**config.mk**
```make
export PLATFORM = ihp-sg13g2
export DESIGN_NAME = ifu_prefetch
export DESIGN_NICKNAME = d
export VERILOG_FILES = /design/src/rtl/ifu_prefetch_pkg.sv /design/src/rtl/ifu_inst_fifo.sv /design/src/rtl/ifu_prefetch.sv
export SDC_FILE = /design/constraint.sdc
export NUM_CORES = 1
export LEC_CHECK = 0
export ABC_AREA = 1
export CORE_MARGIN = 17
export CORE_UTILIZATION = 35
export DETAILED_ROUTE_END_ITERATION = 8
export DONT_BUFFER_PORTS = 1
export GPL_ROUTABILITY_DRIVEN = 1
export SETUP_SLACK_MARGIN = 0.15
export SLEW_MARGIN = 0
export SYNTH_ARGS = -nofsm -noshare
export SYNTH_HDL_FRONTEND = slang
export SYNTH_SLANG_ARGS = --single-unit
```
**constraint.sdc**
```tcl
create_clock -name clk -period 2.8 [get_ports clk]
set_input_delay 0.56 -clock clk [delete_from_list [all_inputs] [get_ports clk]]
set_output_delay 0.56 -clock clk [all_outputs]
set_load 0.005 [all_outputs]
```
**src/rtl/ifu_prefetch_pkg.sv**
```systemverilog
// Shared constants for the instruction fetch unit: default widths, reset PC
// and the sequential instruction step.
package ifu_prefetch_pkg;

   localparam int unsigned XLEN_DEF     = 32;
   localparam int unsigned ILEN_DEF     = 32;
   localparam logic [31:0] RESET_PC_DEF = 32'h8000_0000;
   localparam int unsigned INST_STEP    = 4;

endpackage

```
**src/rtl/ifu_inst_fifo.sv**
```systemverilog
// DEPTH-entry synchronous FIFO holding {pc, inst} pairs between fetch and
// decode; flush empties it in one cycle.
module ifu_inst_fifo
   import ifu_prefetch_pkg::*;
#(
   parameter int unsigned WIDTH = XLEN_DEF + ILEN_DEF,
   parameter int unsigned DEPTH = 4,
   localparam int unsigned PW = $clog2(DEPTH),
   localparam int unsigned CW = PW + 1
) (
   input  logic             clk,
   input  logic             rst,
   input  logic             push,
   input  logic [WIDTH-1:0] push_data,
   input  logic             pop,
   input  logic             flush,
   output logic [CW-1:0]    count,
   output logic             full,
   output logic [WIDTH-1:0] head_data
);

   logic [WIDTH-1:0] mem [DEPTH];
   logic [PW-1:0]    wr_ptr;
   logic [PW-1:0]    rd_ptr;

   always_ff @(posedge clk or posedge rst) begin
      if (rst) begin
         wr_ptr <= '0;
         rd_ptr <= '0;
         count  <= '0;
      end else if (flush) begin
         wr_ptr <= '0;
         rd_ptr <= '0;
         count  <= '0;
      end else begin
         if (push) wr_ptr <= wr_ptr + PW'(1);
         if (pop)  rd_ptr <= rd_ptr + PW'(1);
         count <= count + CW'(push) - CW'(pop);
      end
   end

   always_ff @(posedge clk) begin
      if (push && !flush) mem[wr_ptr] <= push_data;
   end

   assign full      = (count == CW'(DEPTH));
   assign head_data = mem[rd_ptr];

endmodule

```
**src/rtl/ifu_prefetch.sv**
```systemverilog
// Prefetching fetch stage: credit-limited in-order requests to instruction
// memory, {pc, inst} queue to decode, redirect with in-flight response discard.
module ifu_prefetch
   import ifu_prefetch_pkg::*;
#(
   parameter int unsigned     XLEN     = XLEN_DEF,
   parameter int unsigned     ILEN     = ILEN_DEF,
   parameter int unsigned     DEPTH    = 4,
   parameter logic [XLEN-1:0] RESET_PC = RESET_PC_DEF
) (
   input  logic            clk,
   input  logic            rst,
   output logic            req_valid_o,
   input  logic            req_ready_i,
   output logic [XLEN-1:0] req_addr_o,
   input  logic            resp_valid_i,
   input  logic [ILEN-1:0] resp_data_i,
   input  logic            jb_i,
   input  logic [XLEN-1:0] dnpc_i,
   output logic            inst_valid_o,
   input  logic            inst_ready_i,
   output logic [ILEN-1:0] inst_o,
   output logic [XLEN-1:0] pc_o
);

   localparam int unsigned CW = $clog2(DEPTH) + 1;
   localparam logic [XLEN-1:0] STEP = XLEN'(INST_STEP);

   logic [XLEN-1:0]      fetch_pc;
   logic [XLEN-1:0]      resp_pc;
   logic [XLEN-1:0]      dnpc_aligned;
   logic [CW-1:0]        outstanding;
   logic [CW-1:0]        drop;
   logic [CW-1:0]        count;
   logic [CW:0]          credit_sum;
   logic                 full;
   logic                 req_fire;
   logic                 push;
   logic                 pop;
   logic [XLEN+ILEN-1:0] head_data;

   always_comb begin
      dnpc_aligned = {dnpc_i[XLEN-1:2], 2'b00};
      credit_sum   = {1'b0, count} + {1'b0, outstanding};
      req_valid_o  = !rst && !jb_i && (credit_sum < (CW+1)'(DEPTH)) && (drop == '0);
      req_fire     = req_valid_o && req_ready_i;
      // responses landing during a redirect belong to the old stream
      push         = resp_valid_i && !jb_i && (drop == '0);
      inst_valid_o = !rst && (count != '0) && !jb_i;
      pop          = inst_valid_o && inst_ready_i;
      req_addr_o   = rst ? '0 : fetch_pc;
      pc_o         = rst ? '0 : head_data[XLEN+ILEN-1:ILEN];
      inst_o       = rst ? '0 : head_data[ILEN-1:0];
   end

   always_ff @(posedge clk or posedge rst) begin
      if (rst) begin
         fetch_pc    <= RESET_PC;
         resp_pc     <= RESET_PC;
         outstanding <= '0;
         drop        <= '0;
      end else if (jb_i) begin
         fetch_pc    <= dnpc_aligned;
         resp_pc     <= dnpc_aligned;
         // every request still in flight after this cycle belongs to the old path
         outstanding <= outstanding - CW'(resp_valid_i);
         drop        <= outstanding - CW'(resp_valid_i);
      end else begin
         if (req_fire) fetch_pc <= fetch_pc + STEP;
         if (push)     resp_pc  <= resp_pc + STEP;
         outstanding <= outstanding + CW'(req_fire) - CW'(resp_valid_i);
         if (resp_valid_i && (drop != '0)) drop <= drop - CW'(1);
      end
   end

   ifu_inst_fifo #(
      .WIDTH (XLEN + ILEN),
      .DEPTH (DEPTH)
   ) u_fifo (
      .clk       (clk),
      .rst       (rst),
      .push      (push),
      .push_data ({resp_pc, resp_data_i}),
      .pop       (pop),
      .flush     (jb_i),
      .count     (count),
      .full      (full),
      .head_data (head_data)
   );

   a_no_overflow: assert property (@(posedge clk) disable iff (rst) !(push && full));
   a_no_orphan_resp: assert property (@(posedge clk) disable iff (rst)
      !(resp_valid_i && (outstanding == '0)));

endmodule

```
[After elaboration in Yosys (flattened, before gate mapping)]
Memories as Yosys holds them, arrays and structs flattened.
Cells that the tools add are included.
Word-level totals
  input bits: 70
  RAM bits: 256
  word-level logic and storage cells: 57
  output and inout port bits: 98
  flip-flop bits (word level): 77
  memories: 1
Memory list
  u_fifo.mem: depth 4, bits a word 64, rd ports 1, clocked after memory_dff 0, write ports 1, line ifu_inst_fifo.sv:22  | logic [WIDTH-1:0] mem [DEPTH];
Cells by class
  $lt $le $gt $ge: 1
  $add $sub $neg: 11
  reductions and logical operators: 20
  mux-type cells: 17
Operator list (number)
  32-bit 2-to-1 mux: 7
  32-bit by 3-bit adder with 32-bit output (second input constant): 2
  3-bit 2-to-1 mux: 4
  1-bit logical AND: 11
  3-bit by 1-bit subtractor with 3-bit output: 3
  2-bit 2-to-1 mux: 4
  2-bit nonzero test: 4
  3-bit by 1-bit adder with 3-bit output: 2
  3-bit nonzero test: 2
  2-bit by 1-bit adder with 2-bit output (second input constant): 2
  3-bit by 3-bit adder with 4-bit output: 1
  4-bit by 3-bit less-than comparator with 1-bit output (second input constant): 1
  3-bit logical NOT: 1
  3-bit by 1-bit subtractor with 3-bit output (second input constant): 1
  1-bit logical NOT: 2
  1-bit 2-to-1 mux: 2

[Depth between registers and ports, before layout]
Gate-level depths: netlist of the first run.
  word-level depth: 8
  mapped depth: 22
  depth with buffers taken out: 21

[Hierarchy]
A second synthesis of the first run with hierarchy kept.
Unflattened totals
  cell total of the unflattened synthesis: 1889
  area, all modules: 29937.8 um^2
Modules (own cells, without submodules)
  ifu_inst_fifo: area an instance 22098.8 um^2, cells an instance 1303, instances 1, seq. area each 12884.1 um^2
  ifu_prefetch: area an instance 7839.0 um^2, cells an instance 586, instances 1, seq. area each 3233.3 um^2

[Worst setup path after synthesis of the first run]
Ideal clock, no wire load.
  path type: reg2reg
  start: register fetch_pc[3]
  end: register fetch_pc[31]
  library setup time: 0.119 ns
  cell stages (with the launch flop): 19
  setup slack: 0.545 ns
  clock period less this slack: 2.255 ns
  required time: 2.681 ns
  path buffers: 1
  arrival: 2.137 ns
  cells stage by stage: dfrbpq_1 > nand2_2 > nor3_2 > nand4_1 > nor3_2 > nand4_1 > nor3_2 > nand4_1 > nor3_2 > nand3_1 > nor3_2 > nand3_1 > buf_4 > nor3_2 > nand2_2 > nand2_2 > nand3_1 > nand2_1 > nand2_2
Between the ends
  longest elaborated chain between the ends: 3
RTL lines
  start: declaration: line ifu_prefetch.sv:29  | logic [XLEN-1:0] fetch_pc;
  start signal: assignment: line ifu_prefetch.sv:63  | fetch_pc <= dnpc_aligned;
  start signal: assignment: line ifu_prefetch.sv:69  | if (req_fire) fetch_pc <= fetch_pc + STEP;
  32-bit by 3-bit adder with 32-bit output: line ifu_prefetch.sv:69
  32-bit 2-to-1 mux: line ifu_prefetch.sv:69
  32-bit 2-to-1 mux: line ifu_prefetch.sv:62  | end else if (jb_i) begin
No other way between the ends. The select of a mux whose other input is x is not followed.
A chain may end at the register's enable or synchronous reset.

[Final worst setup path of the first run]
  start: register resp_pc[2]
  end: register resp_pc[31]
Between the ends
  longest elaborated chain between the ends: 3
RTL lines
  start: declaration: line ifu_prefetch.sv:30  | logic [XLEN-1:0] resp_pc;
  start signal: assignment: line ifu_prefetch.sv:64  | resp_pc <= dnpc_aligned;
  start signal: assignment: line ifu_prefetch.sv:70  | if (push) resp_pc <= resp_pc + STEP;
  32-bit by 3-bit adder with 32-bit output: line ifu_prefetch.sv:70
  32-bit 2-to-1 mux: line ifu_prefetch.sv:70
  32-bit 2-to-1 mux: line ifu_prefetch.sv:62
No other way between the ends. The select of a mux whose other input is x is not followed.

==> results of run 1 <==
## stage by stage
step,cells,area (um2),util [%]
final,2314,34000,41.8
after global routing,2314,34000,41.8
after CTS,2285,33800,41.6
after detailed placement,2226,31100,38.3
after global placement,2226,31100,38.3
after floorplan,2165,30600,-
## final cells by class
type / count / area, um2 / area share, %
clock inverter: 1 / 5.44 / 0.0160
sequential: 321 / 15700 / 46.3
multi-input combinational: 1262 / 11000 / 32.4
inverter: 194 / 1060 / 3.12
clock buffer: 58 / 2630 / 7.74
timing repair buffer: 226 / 1730 / 5.09
tie: 252 / 1830 / 5.38
## power groups by stage
stage                     combinational, mW  clock, mW  sequential (mW)
after floorplan                        1.44          0             7.89
after global placement                 1.81          0             7.99
after detailed placement               1.88          0             8.02
after CTS                              1.89       4.52             7.97
after global routing                   2.14       4.70             8.05
final                                  1.87       4.46             7.97
## cells in the final DEF (no fill, tap or decap)
cell type and n:
nor3_2 10, nand3b_1 3, a21oi_1 222, nand2_1 291, buf_2 15, o21ai_1 294
nor2_1 117, nor2b_1 4, nand4_1 6, buf_8 3, xor2_1 2, tielo 4
nand3_1 105, inv_2 3, a21o_1 1, inv_1 192, buf_4 2, dfrbpq_1 320
a22oi_1 31, nor4_1 3, buf_1 206, xnor2_1 20, nor2_2 4, nand2b_1 130
nand2_2 10, buf_16 58, nor3_1 8, tiehi 248, and2_1 1, dfrbpq_2 1
## timing repair
action | in CTS | in global routing
setup buffers | 0 | 29
endpoints found under the setup margin | 0 | 8
gates resized for setup | 0 | 2
## logic make-up (layout without fill, tap and decap cells)
kind of cell	Yosys count	in the layout	synth area share, %
buffers and inverters	330	479	7.15
and+or+nand+nor	692	692	19.7
xor gates and xnor gates	22	22	1.11
AOI/OAI and AO/OA	548	548	17.5
DFF	321	321	54.6
other	2	252	0.0504
## sequential cells by signal (all words and copies together), names as in the netlist
register and cells:
drop 3, fetch_pc 30, outstanding 3, resp_pc 30
u_fifo.count 3, u_fifo.mem 248, u_fifo.rd_ptr 2, u_fifo.wr_ptr 2
## critical path, delay by kind of cell, from the launching register on
family           cells  cell delay, ns
DFF                  1            0.22
and+or+nand+nor     21            2.18
## final timing paths
check / start / end / depth (start not counted)
max: resp_pc[2]$_DFFE_PP0P_ / resp_pc[31]$_DFFE_PP1P_ / 21
min: u_fifo.mem[2][46]$_DFFE_PP_ / u_fifo.mem[2][46]$_DFFE_PP_ / 2
max reg2reg: resp_pc[2]$_DFFE_PP0P_ / resp_pc[31]$_DFFE_PP1P_ / 21
min reg2reg: u_fifo.mem[2][46]$_DFFE_PP_ / u_fifo.mem[2][46]$_DFFE_PP_ / 2
max in group asynchronous: rst / resp_pc[20]$_DFFE_PP0P_ / 3
min in group asynchronous: rst / u_fifo.rd_ptr[1]$_DFFE_PP0P_ / 1
## routing by layer
metal   track usage (%)  routed length [um]  vias to the layer above
Metal3             12.5               27200                      251
Metal2             16.7               29000                     6089
Metal5                0                  28                        -
Metal4          0.00412                1460                        2
Metal1                -                   -                     7048
==> flow_metrics.py, run 1 <==
metrics = {
    "logic_synthesis": {
        "synthFlopType": "dfrbpq_1",
        "ys_seq_area_share_pct": 54.6,
        "avgSynthCellArea_um2": 15.0,
        "yosys_register_bits": 321,
        "netlist_instances": 1915,
        "synthDistinctLibCells": 27,
        "synth_top_cells_by_count": "dfrbpq_1, o21ai_1, nand2_1",
        "synth.top_cell.area_share_pct": 54.6,
        "yosysMostFrequentCell": "dfrbpq_1",
        "post-synth-top-area-cell": "dfrbpq_1",
        "syn_area_um2": 28800,
        "synth_warnings": 1,
        "synthTopCellsByArea": "dfrbpq_1, o21ai_1, nand2_1",
    },
    "global_route": {
        "overflow": 0,
        "grtUsageTotal_pct": 7.22,
        "grt_max_degree": 95,
        "grt_pass1_vias": 13500,
        "antenna_found_initial": 0,
        "grt_pass1_wl_um": 89400,
    },
    "critical_path": {
        "critPathMaxStageDelay_ns": 0.23,
        "slowest_stage": "nand4_1",
        "r2r_setup_slack_ns": 0.28,
        "cp-end-kind": "flip-flop",
        "worst_setup_path_start_kind": "flip-flop",
        "arrival_ns": 2.68,
        "critical_path_class": "flip-flop to flip-flop",
        "crit_chain": "nand2_2, nor2_2, nand2_2, nor2_2, nand2_2, nor2_2, nand2_2, nor3_2, nand2_2, nor2_2, nand2_2, nor3_2, nand4_1, nor3_2, nand4_1, nor3_2, nand3_1, nand2_1, nand3_1, nand2_1, nand2_1",
        "required_ns": 2.96,
        "cpMostUsedCell": "nand2_2",
        "crit_fanout": 5,
    },
    "timing": {
        "drv_fanout": 0,
        "rsz0062_at_grt": "true",
        "worst_pin_slew_ns": 0.389,
        "hold_viol_final": 0,
        "setup_ws_ns": 0.280,
        "holdWs_ns": 0.284,
        "maxSlewViolCount": 0,
        "maxSlewHeadroom_pct": 84.5,
        "worst_clock_skew_ns": 0.00653,
        "finalCritPeriodShare_pct": 90.0,
        "fmax_ghz": 0.397,
        "setup_viol_count_final": 0,
        "fin_crit_ns": 2.52,
        "setup_tns_ns": 0,
    },
    "layout": {
        "fillCellCount": 4951,
        "diodes": 0,
        "final_layout_size_suffix_gt1_share_pct": 4.58,
        "syn_to_final_growth_pct": 18.0,
        "nNetsFinal": 2377,
    },
    "clock_network": {
        "cts_hold_buf": 0,
        "cts.sinks": 321,
        "clk_pin_slew_ns": 0.02,
        "clk_latency_ns": 0.28,
        "cts_max_path_buffers": 3,
        "htreeDepth": 3,
        "cts_tree": "done",
        "clockRootBuffer": "buf_16",
        "cts-buffers-inserted": 50,
    },
    "power_and_ir_drop": {
        "combinationalPowerShare_pct": 13.1,
        "p_sw_share_pct": 19.9,
        "seq_power_share_pct": 55.7,
        "p_total_mw": 14.3,
        "p_per_area_nw_per_um2": 421,
        "clockPowerShare_pct": 31.2,
        "vdd_ir_drop_max_mv": 15.8,
        "p_int_mw": 11.5,
        "p_leak_nw": 3130,
        "p_switching_mw": 2.84,
    },
    "floorplanning": {
        "die_area_um2": 103000,
        "core_area_um2": 81200,
        "nWellTaps": 0,
        "initial_core_util_pct": 35.5,
        "dieWidth_um": 321,
        "chipHeight_um": 321,
        "pin_count": 168,
        "rows": 75,
    },
    "detailed_routing": {
        "via_per_inst": 5.79,
        "post-route-drc-count": 0,
        "vias": 13400,
        "wirelength_um": 57700,
        "wl_per_cell_um": 25.0,
        "ant_nets": 0,
        "drt_iter0_markers": 568,
        "firstDrtPassIters": 5,
    },
    "place": {
        "gp_congestion": 0.529,
        "dpl_worst_slack_ns": 0.301,
        "hpwl_um": 43700,
        "place.port_buffers": 0,
    },
    "flow_run": {
        "cap_violations": 0,
    },
    "worst_hold_path": {
        "hold_path_class": "flip-flop to flip-flop",
    },
    "run_status": {
        "outcome": "completed",
    },
}
No activity file was read; power rests on OpenSTA's default activity.
==> run 2, diff against run 1 <==
- CTS_BUF_LIST: unset -> sg13g2_buf_8
- clock period: 2.8 -> 3.1 ns (I/O delays scaled with it)
==> run 2 against run 1 <==
  * Sequential power down 9.9%
  * Largest cell class unchanged
  * Via count down 2.4%
  * Non-clock buffer count down 32
  * Design area down 4.5%
  * Critical path type unchanged
  * Flip-flop and latch count unchanged
  * Largest power group unchanged
  * Wire length down 2.2%
  * Combinational power down 11%
  * First-iteration DRC count down 9.7%
  * Core utilization down 1.9 points
  * Global-route usage down 0.13 points
==> flow_metrics.py, run 2 (synthesis results as in run 1) <==
metrics = {
    "run_status": {
        "outcome": "completed",
    },
    "layout": {
        "nNetsFinal": 2345,
        "syn_to_final_growth_pct": 12.7,
        "fin_util_pct": 40.0,
        "final_layout_size_suffix_gt1_share_pct": 4.38,
        "largest_register_ffs": 248,
        "final_common_cell": "dfrbpq_1",
        "top_register": "u_fifo.mem",
        "reg_top3": "u_fifo.mem: 248 flops, fetch_pc: 30 flops, resp_pc: 30 flops",
        "fin_area_um2": 32500,
        "final_cell_mix": "dfrbpq_1, o21ai_1, nand2_1",
        "diodes": 0,
        "fillCellCount": 5168,
    },
    "global_route": {
        "grt_pass1_vias": 13400,
        "grtUsageTotal_pct": 7.09,
        "grt_pass1_wl_um": 88000,
        "overflow": 0,
        "antenna_found_initial": 0,
        "grt_max_degree": 95,
    },
    "floorplanning": {
        "dieWidth_um": 321,
        "rows": 75,
        "die_area_um2": 103000,
        "core_area_um2": 81200,
        "nWellTaps": 0,
        "chipHeight_um": 321,
        "initial_core_util_pct": 35.5,
        "pin_count": 168,
    },
    "timing": {
        "worst_pin_slew_ns": 0.339,
        "maxSlewHeadroom_pct": 86.5,
        "fin_crit_ns": 2.70,
        "fmax_ghz": 0.370,
        "setup_viol_count_final": 0,
        "setup_ws_ns": 0.396,
        "maxSlewViolCount": 0,
        "worst_clock_skew_ns": 0.00857,
        "rsz0062_at_grt": "true",
        "drv_fanout": 0,
        "hold_viol_final": 0,
        "finalCritPeriodShare_pct": 87.2,
        "setup_tns_ns": 0,
    },
    "critical_path": {
        "worst-path-buf-inv": 1,
        "critical_path_class": "flip-flop to flip-flop",
        "cp-end-kind": "flip-flop",
        "arrival_ns": 2.89,
        "critPathMaxStageDelay_ns": 0.27,
        "crit_family": "simple AND/OR/NAND/NOR gates",
        "crit_fanout": 6,
        "cpMostUsedCell": "nand2_2",
        "worst_setup_path_start_kind": "flip-flop",
        "slowest_stage": "nand4_1",
        "crit_chain": "nand2_2, nor2_2, nand2_2, nor2_2, nand2_2, nor2_2, nand2_2, nor3_2, nand2_2, nor2_2, nand2_2, nor3_2, nand4_1, nor3_2, nand4_1, buf_2, nor3_2, nand3_1, nand2_1, nand3_1, nand2_1, nand2_1",
        "required_ns": 3.29,
    },
    "clock_network": {
        "clockRootBuffer": "buf_8",
        "clk_latency_ns": 0.31,
        "clk_pin_slew_ns": 0.03,
        "cts-buffers-inserted": 50,
        "htreeDepth": 3,
        "cts.sinks": 321,
        "cts_tree": "done",
        "cts_max_path_buffers": 3,
    },
    "place": {
        "placed_area_um2": 31100,
        "gp_congestion": 0.523,
        "place.port_buffers": 0,
        "hpwl_um": 42300,
        "dpl_worst_slack_ns": 0.373,
    },
    "detailed_routing": {
        "post-route-drc-count": 0,
        "firstDrtPassIters": 5,
        "drt_iter0_markers": 513,
        "via_per_inst": 5.72,
        "wl_per_cell_um": 24.7,
        "ant_nets": 0,
        "wirelength_um": 56500,
        "vias": 13100,
    },
    "power_and_ir_drop": {
        "vdd_ir_drop_max_mv": 4.65,
        "p_total_mw": 11.3,
        "p_leak_nw": 3160,
        "p_per_area_nw_per_um2": 348,
    },
    "flow_run": {
        "cap_violations": 0,
    },
    "worst_hold_path": {
        "hold_path_class": "flip-flop to flip-flop",
    },
}
## run 2: cell types whose count changed in the layout (fill, tap and decap cells not counted)
| cell | delta |
|---|---|
| buf_8 | +56 |
| inv_2 | +1 |
| buf_1 | -26 |
| buf_4 | +1 |
| buf_16 | -58 |
| dfrbpq_2 | -1 |
| buf_2 | -5 |
| dfrbpq_1 | +1 |
| inv_1 | +1 |
## run 2: routing by layer
layer	vias up	routed length, um	GRT usage, %
Metal1	6996	-	-
Metal2	5906	28600	16.1
Metal3	172	27000	12.5
Metal4	0	835	0
Metal5	-	0	0
## run 2: area by class of cell
cell class	instances	area (um2)	area share (%)
clock buffer	58	1370	4.21
clock inverter	3	18.1	0.0559
timing repair buffer	194	1460	4.51
multi-input combinational	1262	11000	33.9
inverter	194	1060	3.27
sequential	321	15700	48.4
tie	252	1830	5.63
## run 2: metrics by stage
step | hold WS [ns] | instances
after global routing | 0.299 | 2284
after floorplan | 0.266 | 2165
after global placement | 0.276 | 2218
final | 0.288 | 2284
after CTS | 0.290 | 2279
after detailed placement | 0.279 | 2218
## run 2: path summary, 6_finish.rpt
| kind | cells after the start | endpoint | from | slack, ns |
|---|---|---|---|---|
| min in group asynchronous | 2 | fetch_pc[12]$_DFFE_PP0P_ | rst | 0.72 |
| max | 22 | resp_pc[31]$_DFFE_PP1P_ | resp_pc[3]$_DFFE_PP0P_ | 0.40 |
| min | 2 | u_fifo.mem[2][54]$_DFFE_PP_ | u_fifo.mem[2][54]$_DFFE_PP_ | 0.29 |
| min reg2reg | 2 | u_fifo.mem[2][54]$_DFFE_PP_ | u_fifo.mem[2][54]$_DFFE_PP_ | 0.29 |
| max reg2reg | 22 | resp_pc[31]$_DFFE_PP1P_ | resp_pc[3]$_DFFE_PP0P_ | 0.40 |
| max in group asynchronous | 4 | fetch_pc[29]$_DFFE_PP0P_ | rst | 1.75 |
## run 2: what timing repair did
| item | in CTS | in global routing |
|---|---|---|
| hold buffers | 0 | 0 |
| endpoints found under the setup margin | 0 | 6 |
| setup buffers | 0 | 5 |
| resized for setup | 0 | 0 |
## run 2: tightest hold or removal path, cell delays in order, from the launching register on
cell      delay [ns]
dfrbpq_1        0.18
nand2_1         0.04
o21ai_1         0.04
## run 2: where the power goes
group	internal [mW]	switching, mW
Sequential	6.87	0.308
Combinational	0.732	0.924
Clock	1.38	1.08
==> run 3, diff against run 2 <==
- BUFFER_PORTS_ARGS: unset -> -buffer_cell sg13g2_buf_2
- DONT_BUFFER_PORTS: 1 -> unset
==> run 3 against run 2 <==
  * Worst hold slack worse by 0.0040 ns
  * Fmax increased by 0.81%
  * Sequential share of layout area decreased by 2.2 points
  * Via count is 4.5% higher
  * Setup slack improved by 0.022 ns
  * Core utilization increased by 1.9 points
  * Non-clock buffer count up 178
  * Critical path depth is 5 lower
  * Flip-flop and latch count is the same
  * Sequential power hardly changed
  * Final cell count rose by 7.7%
  * Total power up 2.0%
  * Critical endpoint is now fetch_pc[31]$_DFFE_PP1P_
  * Largest cell class unchanged
  * Highest routed layer is now Metal5
==> flow_metrics.py, run 3 (synthesis results as in run 1) <==
metrics = {
    "worst_hold_path": {
        "worstHoldPathCells": 2,
        "hold_path_class": "flip-flop to flip-flop",
    },
    "critical_path": {
        "arrival_ns": 2.87,
        "worst_setup_path_start_kind": "flip-flop",
        "required_ns": 3.29,
        "critical_path_class": "flip-flop to flip-flop",
        "cp-end-kind": "flip-flop",
        "ff2ff_path_depth": 17,
        "crit_fanout": 5,
    },
    "place": {
        "gp_congestion": 0.523,
        "place.port_buffers": 161,
        "hpwl_um": 44800,
    },
    "timing": {
        "hold_viol_final": 0,
        "worst_pin_slew_ns": 0.373,
        "fin_crit_ns": 2.68,
        "worst_clock_skew_ns": 0.00871,
        "fmax_ghz": 0.373,
        "rsz0062_at_grt": "false",
        "setup_viol_count_final": 0,
        "maxSlewViolCount": 0,
        "maxSlewHeadroom_pct": 85.1,
        "finalCritPeriodShare_pct": 86.5,
        "drv_fanout": 0,
        "setup_tns_ns": 0,
    },
    "global_route": {
        "globalRoutemetal2Util_pct": 16.2,
        "grt_max_degree": 9,
        "grt_pass1_wl_um": 89200,
        "grt-busiest-layer": "Metal2",
        "gr-usage-metal4_pct": 0.0165,
        "antenna_found_initial": 0,
        "grt_pass1_vias": 13900,
        "grtUsageTotal_pct": 7.16,
        "grt.metal3_usage_pct": 12.7,
        "overflow": 0,
    },
    "layout": {
        "syn_to_final_growth_pct": 18.2,
        "largest_register_ffs": 248,
        "top_register": "u_fifo.mem",
        "fin_util_pct": 41.9,
        "fillCellCount": 5065,
        "final_common_cell": "dfrbpq_1",
        "final_cell_mix": "dfrbpq_1, o21ai_1, nand2_1",
        "diodes": 0,
        "reg_top3": "u_fifo.mem: 248 flops, fetch_pc: 30 flops, resp_pc: 30 flops",
        "final_layout_size_suffix_gt1_share_pct": 10.7,
        "nNetsFinal": 2523,
    },
    "power_and_ir_drop": {
        "vdd_ir_drop_max_mv": 6.18,
        "p_leak_nw": 3090,
        "p_per_area_nw_per_um2": 339,
    },
    "clock_network": {
        "clk_latency_ns": 0.31,
        "cts_max_path_buffers": 3,
        "cts-buffers-inserted": 50,
        "clockRootBuffer": "buf_8",
        "htreeDepth": 3,
        "cts.sinks": 321,
        "cts_tree": "done",
        "clk_pin_slew_ns": 0.03,
    },
    "flow_run": {
        "cap_violations": 0,
    },
    "floorplanning": {
        "nWellTaps": 0,
        "dieWidth_um": 321,
        "die_area_um2": 103000,
        "rows": 75,
        "chipHeight_um": 321,
        "core_area_um2": 81200,
        "initial_core_util_pct": 35.5,
        "pin_count": 168,
    },
    "detailed_routing": {
        "post-route-drc-count": 0,
        "wl_per_cell_um": 23.5,
        "firstDrtPassIters": 4,
        "drt_iter0_markers": 599,
        "ant_nets": 0,
        "wirelength_um": 57700,
        "vias": 13700,
        "via_per_inst": 5.55,
    },
    "run_status": {
        "outcome": "completed",
    },
}
[run 3: changes by cell type in the layout (fill, tap and decap cells not counted), sizes merged]
cell  previous run  this run
inv            197       196
buf            252       430
[run 3: layer usage]
layer / wire, um / vias up
Metal3: 27600 / 157
Metal5: 2 / -
Metal1: - / 7351
Metal4: 706 / 2
Metal2: 29400 / 6156
[run 3: worst paths after layout]
| path | slack, ns | from | endpoint |
|---|---|---|---|
| worst max-delay path | 0.42 | fetch_pc[5]$_DFFE_PP0P_ | fetch_pc[31]$_DFFE_PP1P_ |
| worst min-delay path | 0.28 | u_fifo.mem[1][48]$_DFFE_PP_ | u_fifo.mem[1][48]$_DFFE_PP_ |
| worst max register to register | 0.42 | fetch_pc[5]$_DFFE_PP0P_ | fetch_pc[31]$_DFFE_PP1P_ |
| worst min register to register | 0.28 | u_fifo.mem[1][48]$_DFFE_PP_ | u_fifo.mem[1][48]$_DFFE_PP_ |
| max in group asynchronous | 1.65 | rst | resp_pc[12]$_DFFE_PP0P_ |
| min in group asynchronous | 0.89 | rst | resp_pc[17]$_DFFE_PP0P_ |
[run 3: critical path: stages (launching register included)]
cell      delay, ns
dfrbpq_1       0.19
inv_1          0.07
nor3_2         0.12
nand4_1        0.20
nor3_2         0.15
nand4_1        0.24
nor3_2         0.16
nand4_1        0.23
nor3_2         0.15
nand3_1        0.21
nor3_2         0.15
nand3_1        0.24
nor3_2         0.16
nand2_2        0.09
nand2_2        0.04
nand3_1        0.07
nand2_1        0.06
nand2_2        0.04
[run 3: cell type report]
cell class,instances,area (um2),area share [%]
clock buffer,58,1370,4.02
clock inverter,2,14.5,0.0426
inverter,194,1060,3.12
multi-input combinational,1262,11000,32.3
sequential,321,15700,46.2
tie,252,1830,5.37
timing repair buffer,372,3040,8.93
[run 3: where the power goes]
part | internal [mW] | switching (mW) | total, mW
clock network | 1.38 | 1.07 | 2.45
registers | 6.87 | 0.316 | 7.19
logic | 0.886 | 1.01 | 1.90
total | 9.13 | 2.39 | 11.5
[run 3: timing repair]
action	4_1_cts	5_1_grt
hold buffers	0	0
resized for setup	0	0
setup endpoints to repair	0	2
setup buffers	0	2
hold endpoints to repair	0	0
[run 3: per-stage QoR]
stage / area (um2) / power, mW / setup WS, ns / hold slack, ns / cells
4_1_cts: 34000 / 11.6 / 0.396 / 0.289 / 2459
2_1_floorplan: 30600 / 8.43 / 0.609 / 0.266 / 2165
6_report: 34100 / 11.5 / 0.418 / 0.284 / 2461
3_5_place_dp: 32700 / 9.15 / 0.412 / 0.279 / 2399
3_3_place_gp: 32700 / 9.07 / 0.467 / 0.275 / 2399
5_1_grt: 34100 / 12.1 / 0.151 / 0.302 / 2461
